Note: the PDK is modified. The flow below ran on IHP SG13G2 with a modified .lib file, in which the cells' delays, pin capacitances and power were randomly rescaled. The results are therefore not those of the original IHP SG13G2. The other PDK files (.lef, .gds, wire RC) are unchanged.

### config.mk
export PLATFORM = ihp-sg13g2
export DESIGN_NAME = mult_share_arbiter
export DESIGN_NICKNAME = d
export VERILOG_FILES = /design/src/rtl/mult_share_arbiter.sv
export SDC_FILE = /design/constraint.sdc
export NUM_CORES = 1
export LEC_CHECK = 0
export BUFFER_PORTS_ARGS = -buffer_cell sg13g2_buf_2
export CORE_MARGIN = 17
export CORE_UTILIZATION = 40
export CTS_CLUSTER_DIAMETER = 60
export CTS_CLUSTER_SIZE = 5
export DETAILED_ROUTE_END_ITERATION = 10
export GPL_ROUTABILITY_DRIVEN = 0
export GPL_TIMING_DRIVEN = 0
export LIB_FILES = /design/modified/sg13g2_stdcell_typ_1p20V_25C.lib
export PLACE_DENSITY = 0.57
export SYNTH_ARGS = -nofsm -noshare
export SYNTH_HDL_FRONTEND = slang
export SYNTH_SLANG_ARGS = --single-unit
### constraint.sdc
create_clock -name clk -period 4.6 [get_ports clk]
set_clock_uncertainty 0.05 [all_clocks]
set_input_delay 1.38 -clock clk [delete_from_list [all_inputs] [get_ports clk]]
set_output_delay 1.38 -clock clk [all_outputs]
set_load 0.01 [all_outputs]
### src/rtl/mult_share_arbiter.sv
// Round-robin arbiter in front of one iterative shift-and-add multiplier.
// Two requesters share the unit; each product is returned tagged with its owner's ID.
module mult_share_arbiter #(
    parameter int WIDTH = 4
) (
    input  logic               clk,
    input  logic               rst,
    input  logic               req0_valid,
    input  logic [WIDTH-1:0]   req0_a,
    input  logic [WIDTH-1:0]   req0_b,
    output logic               req0_ready,
    input  logic               req1_valid,
    input  logic [WIDTH-1:0]   req1_a,
    input  logic [WIDTH-1:0]   req1_b,
    output logic               req1_ready,
    output logic               res_valid,
    input  logic               res_ready,
    output logic [2*WIDTH-1:0] res_p,
    output logic               res_id,
    output logic               busy
);
    localparam int PW = 2 * WIDTH;
    localparam int CW = (WIDTH > 1) ? $clog2(WIDTH) : 1;

    typedef enum logic [1:0] {IDLE, CALC, DONE} state_t;

    state_t         state_q, state_d;
    logic [PW-1:0]  mcand_q, mcand_d;
    logic [PW-1:0]  acc_q, acc_d;
    logic [PW-1:0]  res_p_q, res_p_d;
    logic [WIDTH-1:0] mplier_q, mplier_d;
    logic [CW-1:0]  cnt_q, cnt_d;
    logic           id_q, id_d;
    logic           res_id_q, res_id_d;
    logic           last_grant_q, last_grant_d;
    logic           grant;
    logic           any_valid;
    logic           accept_ok;
    logic [PW-1:0]  step_sum;

    assign any_valid = req0_valid | req1_valid;
    // Contention goes to whoever was not served last; a lone requester always wins.
    assign grant     = (req0_valid && req1_valid) ? ~last_grant_q : req1_valid;
    assign accept_ok = (state_q == IDLE) && any_valid && !rst;

    assign req0_ready = accept_ok && !grant;
    assign req1_ready = accept_ok &&  grant;
    assign res_valid  = (state_q == DONE);
    assign busy       = (state_q != IDLE);
    assign res_p      = res_p_q;
    assign res_id     = res_id_q;

    assign step_sum = acc_q + (mplier_q[0] ? mcand_q : '0);

    always_comb begin
        // NOTE: every next-state value defaults to its register first, so no path through the case can infer a latch.
        state_d      = state_q;
        mcand_d      = mcand_q;
        mplier_d     = mplier_q;
        acc_d        = acc_q;
        cnt_d        = cnt_q;
        id_d         = id_q;
        res_p_d      = res_p_q;
        res_id_d     = res_id_q;
        last_grant_d = last_grant_q;

        case (state_q)
            IDLE: begin
                if (any_valid) begin
                    mcand_d  = {{WIDTH{1'b0}}, (grant ? req1_a : req0_a)};
                    mplier_d = grant ? req1_b : req0_b;
                    acc_d    = '0;
                    cnt_d    = '0;
                    id_d     = grant;
                    state_d  = CALC;
                end
            end
            CALC: begin
                acc_d    = step_sum;
                mcand_d  = mcand_q << 1;
                mplier_d = mplier_q >> 1;
                cnt_d    = cnt_q + CW'(1);
                // Fixed WIDTH steps: zero operands still take the full latency.
                if (cnt_q == CW'(WIDTH - 1)) begin
                    res_p_d  = step_sum;
                    res_id_d = id_q;
                    state_d  = DONE;
                end
            end
            DONE: begin
                if (res_ready) begin
                    last_grant_d = id_q;
                    state_d      = IDLE;
                end
            end
            default: state_d = IDLE;
        endcase
    end

    // NOTE: state registers use non-blocking assignments so every flop updates from the same pre-edge values.
    always_ff @(posedge clk or posedge rst) begin
        if (rst) begin
            state_q      <= IDLE;
            mcand_q      <= '0;
            mplier_q     <= '0;
            acc_q        <= '0;
            cnt_q        <= '0;
            id_q         <= 1'b0;
            res_p_q      <= '0;
            res_id_q     <= 1'b0;
            last_grant_q <= 1'b1;
        end else begin
            state_q      <= state_d;
            mcand_q      <= mcand_d;
            mplier_q     <= mplier_d;
            acc_q        <= acc_d;
            cnt_q        <= cnt_d;
            id_q         <= id_d;
            res_p_q      <= res_p_d;
            res_id_q     <= res_id_d;
            last_grant_q <= last_grant_d;
        end
    end

endmodule
### ihp-sg13g2_excerpts/config.mk
# Excerpt of ihp-sg13g2/config.mk
# The design's config.mk overrides what is set with ?=.
export DONT_USE_CELLS += \
sg13g2_lgcp_1 \
sg13g2_sighold \
sg13g2_slgcp_1 \
sg13g2_dfrbp_2
export IO_PLACER_V ?= Metal2
export IO_PLACER_H ?= Metal3
export CORE_MARGIN ?= 17.5
export PLACE_DENSITY ?= 0.65
export MIN_ROUTING_LAYER    ?= Metal2
export MAX_ROUTING_LAYER    ?= Metal5
### ihp-sg13g2_excerpts/tech.lef
# Excerpt of ihp-sg13g2/lef/sg13g2_tech.lef
LAYER Metal2
  TYPE ROUTING ;
  DIRECTION VERTICAL ;
  PITCH 0.48 ;
  WIDTH 0.20 ;
END Metal2
LAYER Metal3
  TYPE ROUTING ;
  DIRECTION HORIZONTAL ;
  PITCH 0.42 ;
  WIDTH 0.20 ;
END Metal3
LAYER Metal4
  TYPE ROUTING ;
  DIRECTION VERTICAL ;
  PITCH 0.48 ;
  WIDTH 0.20 ;
END Metal4
LAYER Metal5
  TYPE ROUTING ;
  DIRECTION HORIZONTAL ;
  PITCH 0.42 ;
  WIDTH 0.20 ;
END Metal5
# Excerpt of ihp-sg13g2/lef/sg13g2_stdcell.lef
SITE CoreSite
  CLASS CORE ;
  SIZE 0.48 BY 3.78 ;
END CoreSite
### ihp-sg13g2_excerpts/setRC.tcl
# Excerpt of ihp-sg13g2/setRC.tcl
# Resistance in kohm and capacitance in pF, per um of wire. Final timing uses extracted values instead.
set_layer_rc -layer Metal2 -resistance 2.53519E-03 -capacitance 1.69121E-04
set_layer_rc -layer Metal3 -resistance 1.54329E-03 -capacitance 1.82832E-04
set_layer_rc -layer Metal4 -resistance 6.31424E-04 -capacitance 1.66454E-04
set_layer_rc -layer Metal5 -resistance 6.84051E-04 -capacitance 8.57431E-05
set_wire_rc -signal -resistance 2.07259E-03 -capacitance 1.73072E-04
set_wire_rc -clock -resistance 2.48603E-03 -capacitance 1.44812E-04
### ihp-sg13g2_excerpts/modified/cells.lib
/* modified .lib: these are not the original PDK's values */
/* An excerpt, not the whole library; the values are the modified ones that the flow read. It holds,
   for a selection of cell families, the type with the most total area after synthesis. It also
   covers part of the worst setup path after synthesis. Delay tables are given for some arcs of that
   path, cut to the rows and columns near its slews and loads. The other tables are samples, cut to
   their first index points. Everything else is left out. */
/* /design/modified/sg13g2_stdcell_typ_1p20V_25C.lib (modified) */
library (sg13g2_stdcell_typ_1p20V_25C) {
  delay_model : table_lookup;
  capacitive_load_unit (1,pf);
  leakage_power_unit : "1pW";
  time_unit : "1ns";
  voltage_unit : "1V";
  nom_voltage : 1.2;
  power_lut_template (POWER_7x7ds1) {
    variable_1 : input_transition_time;
    variable_2 : total_output_net_capacitance;
  }
  lu_table_template (TIMING_DELAY_7x7ds1) {
    variable_1 : input_net_transition;
    variable_2 : total_output_net_capacitance;
  }
  power_lut_template (passive_POWER_7x1ds1) {
    variable_1 : input_transition_time;
  }
  cell (sg13g2_a22oi_1) {
    area : 10.8486;
    cell_leakage_power : 297.171;
    pin (Y) {
      direction : "output";
      function : "!((A1*A2)+(B1*B2))";
      max_capacitance : 0.3;
      timing () {
        related_pin : "A1";
        timing_sense : negative_unate;
        timing_type : combinational;
        cell_rise (TIMING_DELAY_7x7ds1) {
          index_1 ("0.0186, 0.0966");
          index_2 ("0.001, 0.0234");
          values ( \
            "0.0573198, 0.196683", \
            "0.0869497, 0.231987" \
          );
        }
      }
    }
    pin (A1) {
      direction : "input";
      capacitance : 0.00319672;
    }
    pin (A2) {
      direction : "input";
      capacitance : 0.00318856;
    }
    pin (B1) {
      direction : "input";
      capacitance : 0.00312901;
    }
    pin (B2) {
      direction : "input";
      capacitance : 0.00310585;
    }
  }
  cell (sg13g2_and2_1) {
    area : 9.072;
    cell_leakage_power : 355.034;
    pin (X) {
      direction : "output";
      function : "(A*B)";
      max_capacitance : 0.3;
      timing () {
        related_pin : "A";
        timing_sense : positive_unate;
        timing_type : combinational;
        cell_rise (TIMING_DELAY_7x7ds1) {
          index_1 ("0.0186, 0.0966");
          index_2 ("0.001, 0.0234, 0.039");
          values ( \
            "0.0490601, 0.0999607, 0.132301", \
            "0.0728805, 0.124501, 0.156785" \
          );
        }
      }
    }
    pin (A) {
      direction : "input";
      capacitance : 0.0022883;
    }
    pin (B) {
      direction : "input";
      capacitance : 0.00228251;
    }
  }
  cell (sg13g2_buf_4) {
    area : 14.5152;
    cell_leakage_power : 468.922;
    pin (X) {
      direction : "output";
      function : "A";
      max_capacitance : 1.2;
      timing () {
        related_pin : "A";
        timing_sense : positive_unate;
        timing_type : combinational;
        cell_rise (TIMING_DELAY_7x7ds1) {
          index_1 ("0.0186, 0.0966, 0.174");
          index_2 ("0.001, 0.0936");
          values ( \
            "0.0744058, 0.153796", \
            "0.11819, 0.198822", \
            "0.149172, 0.232401" \
          );
        }
      }
    }
    pin (A) {
      direction : "input";
      capacitance : 0.00366513;
    }
  }
  cell (sg13g2_dfrbpq_1) {
    area : 48.9888;
    cell_leakage_power : 612.619;
    pin (Q) {
      direction : "output";
      function : "IQ";
      max_capacitance : 0.3;
      timing () {
        related_pin : "CLK";
        timing_sense : non_unate;
        timing_type : rising_edge;
        cell_rise (TIMING_DELAY_7x7ds1) {
          index_1 ("0.0186, 0.0966");
          index_2 ("0.001, 0.0234, 0.039");
          values ( \
            "0.214147, 0.303532, 0.362875", \
            "0.26562, 0.355792, 0.415294" \
          );
        }
      }
    }
    pin (CLK) {
      direction : "input";
      capacitance : 0.00274198;
      internal_power () {
        rise_power (passive_POWER_7x1ds1) {
          index_1 ("0.0186, 0.0966, 0.174");
          values ( \
            "0.00938978, 0.00906142, 0.00908386" \
          );
        }
      }
    }
    pin (D) {
      direction : "input";
      capacitance : 0.00140542;
    }
    pin (RESET_B) {
      direction : "input";
      capacitance : 0.00503579;
    }
    ff (IQ,IQN) {
      clear : "RESET_B'";
      clocked_on : "CLK";
      next_state : "D";
    }
  }
  cell (sg13g2_inv_1) {
    area : 5.4432;
    cell_leakage_power : 77.4939;
    pin (Y) {
      direction : "output";
      function : "!(A)";
      max_capacitance : 0.3;
      timing () {
        related_pin : "A";
        timing_sense : negative_unate;
        timing_type : combinational;
        cell_rise (TIMING_DELAY_7x7ds1) {
          index_1 ("0.0186, 0.0966");
          index_2 ("0.001, 0.0234, 0.039");
          values ( \
            "0.020976, 0.0865948, 0.1307", \
            "0.0406301, 0.129927, 0.175789" \
          );
        }
      }
    }
    pin (A) {
      direction : "input";
      capacitance : 0.0029248;
    }
  }
  cell (sg13g2_mux2_1) {
    area : 18.144;
    cell_leakage_power : 302.997;
    pin (X) {
      direction : "output";
      function : "(!S*A0)+(S*A1)";
      max_capacitance : 0.3;
      timing () {
        related_pin : "A0";
        timing_sense : positive_unate;
        timing_type : combinational;
        cell_rise (TIMING_DELAY_7x7ds1) {
          index_1 ("0.0186, 0.0966, 0.174");
          index_2 ("0.001, 0.0234");
          values ( \
            "0.0629876, 0.119291", \
            "0.0913016, 0.14787", \
            "0.110569, 0.16785" \
          );
        }
      }
    }
    pin (A0) {
      direction : "input";
      capacitance : 0.00230786;
    }
    pin (A1) {
      direction : "input";
      capacitance : 0.00239423;
    }
    pin (S) {
      direction : "input";
      capacitance : 0.00419176;
    }
  }
  cell (sg13g2_nand2_1) {
    area : 7.2576;
    cell_leakage_power : 194.989;
    pin (Y) {
      direction : "output";
      function : "!(A*B)";
      max_capacitance : 0.3;
      timing () {
        related_pin : "A";
        timing_sense : negative_unate;
        timing_type : combinational;
        cell_fall (TIMING_DELAY_7x7ds1) {
          index_1 ("0.0966, 0.174");
          index_2 ("0.0234, 0.039");
          values ( \
            "0.233495, 0.32455", \
            "0.283689, 0.380968" \
          );
        }
      }
      internal_power () {
        related_pin : "B";
        rise_power (POWER_7x7ds1) {
          index_1 ("0.0186, 0.0966");
          index_2 ("0.001, 0.0234");
          values ( \
            "0.00118925, 0.0012792", \
            "0.00109625, 0.00119621" \
          );
        }
      }
    }
    pin (A) {
      direction : "input";
      capacitance : 0.00219331;
    }
    pin (B) {
      direction : "input";
      capacitance : 0.00226337;
    }
  }
  cell (sg13g2_nor2_1) {
    area : 7.2576;
    cell_leakage_power : 110.288;
    pin (Y) {
      direction : "output";
      function : "!(A+B)";
      max_capacitance : 0.3;
      timing () {
        related_pin : "B";
        timing_sense : negative_unate;
        timing_type : combinational;
        cell_rise (TIMING_DELAY_7x7ds1) {
          index_1 ("0.0186, 0.0966");
          index_2 ("0.001, 0.0234");
          values ( \
            "0.0322538, 0.152774", \
            "0.0530697, 0.184901" \
          );
        }
      }
    }
    pin (A) {
      direction : "input";
      capacitance : 0.00258458;
    }
    pin (B) {
      direction : "input";
      capacitance : 0.0024812;
    }
  }
  cell (sg13g2_nor3_1) {
    area : 9.072;
    pin (Y) {
      direction : "output";
      function : "!(A+B+C)";
      max_capacitance : 0.3;
      timing () {
        related_pin : "B";
        timing_sense : negative_unate;
        timing_type : combinational;
        cell_rise (TIMING_DELAY_7x7ds1) {
          index_1 ("0.174, 0.3294");
          index_2 ("0.001, 0.0234");
          values ( \
            "0.102305, 0.295871", \
            "0.121431, 0.341456" \
          );
        }
        cell_fall (TIMING_DELAY_7x7ds1) {
          index_1 ("0.0186, 0.0966");
          index_2 ("0.001, 0.0234");
          values ( \
            "0.0248978, 0.0698977", \
            "0.0505326, 0.112308" \
          );
        }
      }
    }
    pin (A) {
      direction : "input";
      capacitance : 0.00255933;
    }
    pin (B) {
      direction : "input";
      capacitance : 0.00256892;
    }
    pin (C) {
      direction : "input";
      capacitance : 0.00246395;
    }
  }
  cell (sg13g2_o21ai_1) {
    area : 9.072;
    cell_leakage_power : 172.23;
    pin (Y) {
      direction : "output";
      function : "!((A1+A2)*B1)";
      max_capacitance : 0.3;
      timing () {
        related_pin : "A1";
        timing_sense : negative_unate;
        timing_type : combinational;
        cell_rise (TIMING_DELAY_7x7ds1) {
          index_1 ("0.0186, 0.0966");
          index_2 ("0.001, 0.0234, 0.039");
          values ( \
            "0.0815466, 0.272825, 0.4038", \
            "0.116325, 0.312359, 0.44368" \
          );
        }
      }
      internal_power () {
        related_pin : "B1";
        rise_power (POWER_7x7ds1) {
          index_1 ("0.0186, 0.0966, 0.174");
          index_2 ("0.001, 0.0234, 0.039");
          values ( \
            "0.00117378, 0.00152972, 0.00152444", \
            "0.00106748, 0.00136613, 0.00139314", \
            "0.00117025, 0.00126587, 0.00136038" \
          );
        }
      }
    }
    pin (A1) {
      direction : "input";
      capacitance : 0.00320297;
    }
    pin (A2) {
      direction : "input";
      capacitance : 0.00317357;
    }
    pin (B1) {
      direction : "input";
      capacitance : 0.00304915;
    }
  }
  cell (sg13g2_or2_1) {
    area : 9.072;
    cell_leakage_power : 171.194;
    pin (X) {
      direction : "output";
      function : "(A+B)";
      max_capacitance : 0.3;
      timing () {
        related_pin : "A";
        timing_sense : positive_unate;
        timing_type : combinational;
        cell_rise (TIMING_DELAY_7x7ds1) {
          index_1 ("0.0186, 0.0966, 0.174");
          index_2 ("0.001, 0.0234, 0.039");
          values ( \
            "0.049039, 0.106437, 0.144223", \
            "0.0813714, 0.139224, 0.177057", \
            "0.102222, 0.160832, 0.198629" \
          );
        }
      }
    }
    pin (A) {
      direction : "input";
      capacitance : 0.00241938;
    }
    pin (B) {
      direction : "input";
      capacitance : 0.00225118;
    }
  }
  cell (sg13g2_xor2_1) {
    area : 14.5152;
    cell_leakage_power : 371.482;
    pin (X) {
      direction : "output";
      function : "(A^B)";
      max_capacitance : 0.3;
      timing () {
        related_pin : "A";
        timing_sense : non_unate;
        timing_type : combinational;
        cell_rise (TIMING_DELAY_7x7ds1) {
          index_1 ("0.0186, 0.0966, 0.174");
          index_2 ("0.001, 0.0234, 0.039");
          values ( \
            "0.0528536, 0.1716, 0.25293", \
            "0.0786056, 0.20139, 0.282984", \
            "0.094365, 0.226467, 0.308744" \
          );
        }
      }
    }
    pin (A) {
      direction : "input";
      capacitance : 0.00626234;
    }
    pin (B) {
      direction : "input";
      capacitance : 0.00559781;
    }
  }
}
(results with the modified .lib)
# The excerpt's cells in the synthesized netlist
# synth_cells_by_type
cell_type	count	area_um2
dfrbpq_1	35	1714.6
o21ai_1	27	244.9
nand2_1	30	217.7
a22oi_1	18	195.3
nor2_1	19	137.9
and2_1	11	99.8
mux2_1	5	90.7
nor3_1	10	90.7
xor2_1	6	87.1
inv_1	13	70.8
or2_1	7	63.5
buf_4	4	58.1
types not in the excerpt (15)	67	693.1
total	252	3764.2

# Worst setup path after synthesis, arc by arc
# Ideal clock, no wire load.
# synth_path_start
path_type	in2out
port_arrival_ns	1.3800
# synth_path_arcs
cell_type	pins	edges	input_slew_ns	load_cap_pF	arc_delay_ns
nor3_1	B to Y	rise to fall	0.0000	0.0046	0.0254
nor2_1	B to Y	fall to rise	0.0378	0.0117	0.0964
nand2_1	A to Y	rise to fall	0.1062	0.0260	0.2552
nor3_1	B to Y	fall to rise	0.2284	0.0100	0.1905
# synth_capture
arrival_time_ns	1.9474
t_required_ns	3.1700
setup_slack_ns	1.2226

(results with the modified .lib)
==> metrics list <==
- Relative slew slack: between 80% and 90%
* Critical path required time: ~3.2 ns
* Critical path start-end classification: in -> out
- Number of nets in the layout: 337
- Number of cells on the worst hold path: 1
* Worst min-delay path startpoint: res_id
- Cell area power density: 257 nW/um^2
- Counting flops and latches in the post-synthesis netlist gives 35.
- Tap insertion was completed with 0 tapcells.
* Net count after synthesis: 273
- Distinct cell type count after synthesis: 27
* Worst-case vdd ir drop: 2570 uV
- Post-Synthesis Cells: 252
- Total count of max-transition violations in the final report: 0
- Metal3 layer wire length in the routed design: 3480 um
- The max-fanout violation count came to 0.
* Number of violations of the max-capacitance limit: 0
* Part of the power in combinational logic: 37.7%
- Via count of the first global-routing pass: 2037
* Overall die height: 131 um
- The die is 131 um wide.
* Floorplan die area: around 17000 sq um
- Critical path arrival: around 2.2 ns
* DR vias/cell: 6.06
- Run status: completed
- The number of hold violations in the final report came to 0.
- Worst Hold End: res_id
- Post-synthesis sequential area ratio: 45.6%
- Internal reg-to-reg setup slack: 2.61 ns
* Avg Cell Area, Syn: 14.9 sq um
- Synth-to-Final Area Change: 16.0%
- Detailed placement ended at an HPWL of 5910 um.
- DRT Wirelength: 7660 um
- Setup repair after global routing left no endpoint under its margin.
* TritonCTS buffer count: 9
- The worst register-to-register path begins at mcand_q[3].
* Register clock-pin slew on the reported worst setup and hold paths: about 0.040 ns
- Int Pwr: slightly above 0.0007 W
* Starting density of the core: between 40% and 50%
- CTS H-Tree Depth: 3
- In this run, post-CTS repair resized a total of 0 instances.
- Wire segments on Metal4 add up to 224 um in the final route.
- STA classifies the critical path endpoint as an output pin.
* CTS Root Cell: buf_4
* Switching pwr: 0.000408 W
- CTS sink cnt: 35
* TritonCTS clock tree: built
* Part of the power in the clock network: 11.6%
- For the worst-skew pair, the clock arrives at the later sink with an insertion delay of roughly 0.24 ns.
* Antenna Cells: 0
- The endpoint identified for the worst register-to-register timing path is acc_q[7].
- The region available for standard cell placement spans slightly above 9000 sq um.
- Crit path max fanout: 8
- The post-route netlist has 15.7% of its cells at a drive strength greater than 1.
- Setup total negative slack on the finished layout was measured at 0 ns.
- Pin placement for this block handled 34 I/O pins.
- Part of the total power dissipated in sequential elements: 50.7%
* Fmax: around 270 MHz
* Leading cell types in the layout, fill and taps excluded: dfrbpq_1, buf_2, nand2_1
* Static leakage power: 402 nW
- Of the available clock period, the critical path in the final layout requires 79.7%.
- Yosys warning count: 1
* Metal2 layer wirelength in the final routing: slightly below 4000 um
- The synthesized netlist occupies a cell area of 3760 sq um.
- Pin count of the biggest net entering global routing: 9
- The number of hold buffers added after CTS was 0.
- After detailed routing, the number of remaining DRC violations is 0.
- Total number of vias: 1933
- Leaving out fill and tap cells, the most frequent cell in the layout is dfrbpq_1.
- Count of input and output buffers: 33
- Number of placement rows: 25
* Final cell count without fillers: 319
* Worst-Margin Slew: 0.341 ns
- Once detail routing completed, the nets flagged for antenna violations numbered 0.
* Hold Slack: 0.333 ns
* First-pass GRT wire length: 12500 um
- Placed cell count: slightly above 300
- Switching portion of total power: 36.4%
- Max clock buf depth: 2
- STA classifies the critical path startpoint as a primary input.
* Length of the first detailed-routing pass in iterations: 4
- After layout, the minimum clock period comes to approximately 3.7 ns.
* DRC violation total after the first TritonRoute iteration: 142
* Finish-stage setup viols: 0
- Measured in cells, the most critical reg-to-reg path has a length of 7.
- The worst hold path belongs to the class reg -> reg.
- Tot Pwr: 0.00112 W
- In the global route stage, overall resource usage came out at 6.59%.
- Congestion Overflow GR: 0
* Routed length per placed instance: 24.0 um
- Total setup buffers inserted after CTS: 0
* Initial antenna violation count: 0
==> cells in the mapped netlist (all sizes together) <==
cell type | instances | area (sq um)
dfrbpq | 35 | 1710
nand2 | 31 | 229
o21ai | 27 | 245
nor2 | 19 | 138
a21oi | 18 | 163
a22oi | 18 | 195
buf | 13 | 142
inv | 13 | 70.8
and2 | 11 | 99.8
nor3 | 10 | 90.7
nand3 | 9 | 81.6
a21o | 7 | 88.9
or2 | 7 | 63.5
xor2 | 6 | 87.1
mux2 | 5 | 90.7
nand2b | 5 | 45.4
nor2b | 5 | 45.4
xnor2 | 4 | 58.1
a221oi | 3 | 43.5
nand4 | 3 | 32.7
and3 | 1 | 12.7
nand3b | 1 | 12.7
or3 | 1 | 14.5
==> through the flow <==
stage	cell area [sq um]	setup slack (ns)	utilization, %
6_report	4370	0.935	47.9
5_1_grt	4370	0.808	47.9
3_3_place_gp	4060	0.818	44.6
3_5_place_dp	4210	0.920	46.2
4_1_cts	4370	0.916	47.9
2_1_floorplan	3760	1.22	-
==> how the worst max path moves through the flow <==
stage	from	slack, ns	cells past startpoint	endpoint
5_1_grt	req1_valid	0.81	7	req1_ready
3_5_place_dp	req0_valid	0.92	7	req1_ready
4_1_cts	req0_valid	0.92	7	req1_ready
2_1_floorplan	req0_valid	1.22	4	req0_ready
3_3_place_gp	req1_valid	0.82	6	req0_ready
6_report	req1_valid	0.93	7	req1_ready
==> power by group through the flow <==
stage / Sequential [W] / Clock [W] / Combinational, W
2_1_floorplan: 0.000563 / 0 / 0.000277
3_3_place_gp: 0.000576 / 0 / 0.000394
3_5_place_dp: 0.000573 / 0 / 0.000425
4_1_cts: 0.000570 / 0.000137 / 0.000426
5_1_grt: 0.000582 / 0.000151 / 0.000486
6_report: 0.000569 / 0.000130 / 0.000423
==> worst max-delay path: stages <==
cell and delay [ns]:
buf_2 0.06, nor3_1 0.04, nor2_1 0.14, nand2_1 0.17, buf_1 0.20, nor3_1 0.12, buf_2 0.12
==> cells by family (layout without fill, tap and decap cells) <==
group / count (synthesis) / in the layout / share of synthesized area (%)
compound gates: 73 / 73 / 19.6
xor+xnor: 10 / 10 / 3.86
buf+inv: 26 / 93 / 5.64
flops: 35 / 35 / 45.6
simple gates: 103 / 103 / 23.0
mux: 5 / 5 / 2.41
==> sequential cells by signal, summed over array words and instances, names as in the netlist <==
signal and flops:
id_q 1, res_p 8, cnt_q 2, acc_q 8
mcand_q 8, state_q 2, res_id 1, mplier_q 4
last_grant_q 1
==> per-layer routing <==
metal | global-route usage, % | part of all wire, %
Metal3 | 10.4 | 45
Metal5 | 0 | 0
Metal4 | 0 | 2.9
Metal2 | 16.7 | 52
==> final cells by class <==
| type | count | area, sq um |
|---|---|---|
| Clock inverter | 5 | 27.2 |
| Multi-Input combinational cell | 191 | 1840 |
| Inverter | 13 | 70.8 |
| Clock buffer | 9 | 131 |
| Timing Repair Buffer | 53 | 445 |
| Sequential cell | 35 | 1710 |
| Fill cell | 558 | 4750 |
| Buffer | 13 | 142 |
Power figures use the tool's default switching activity.
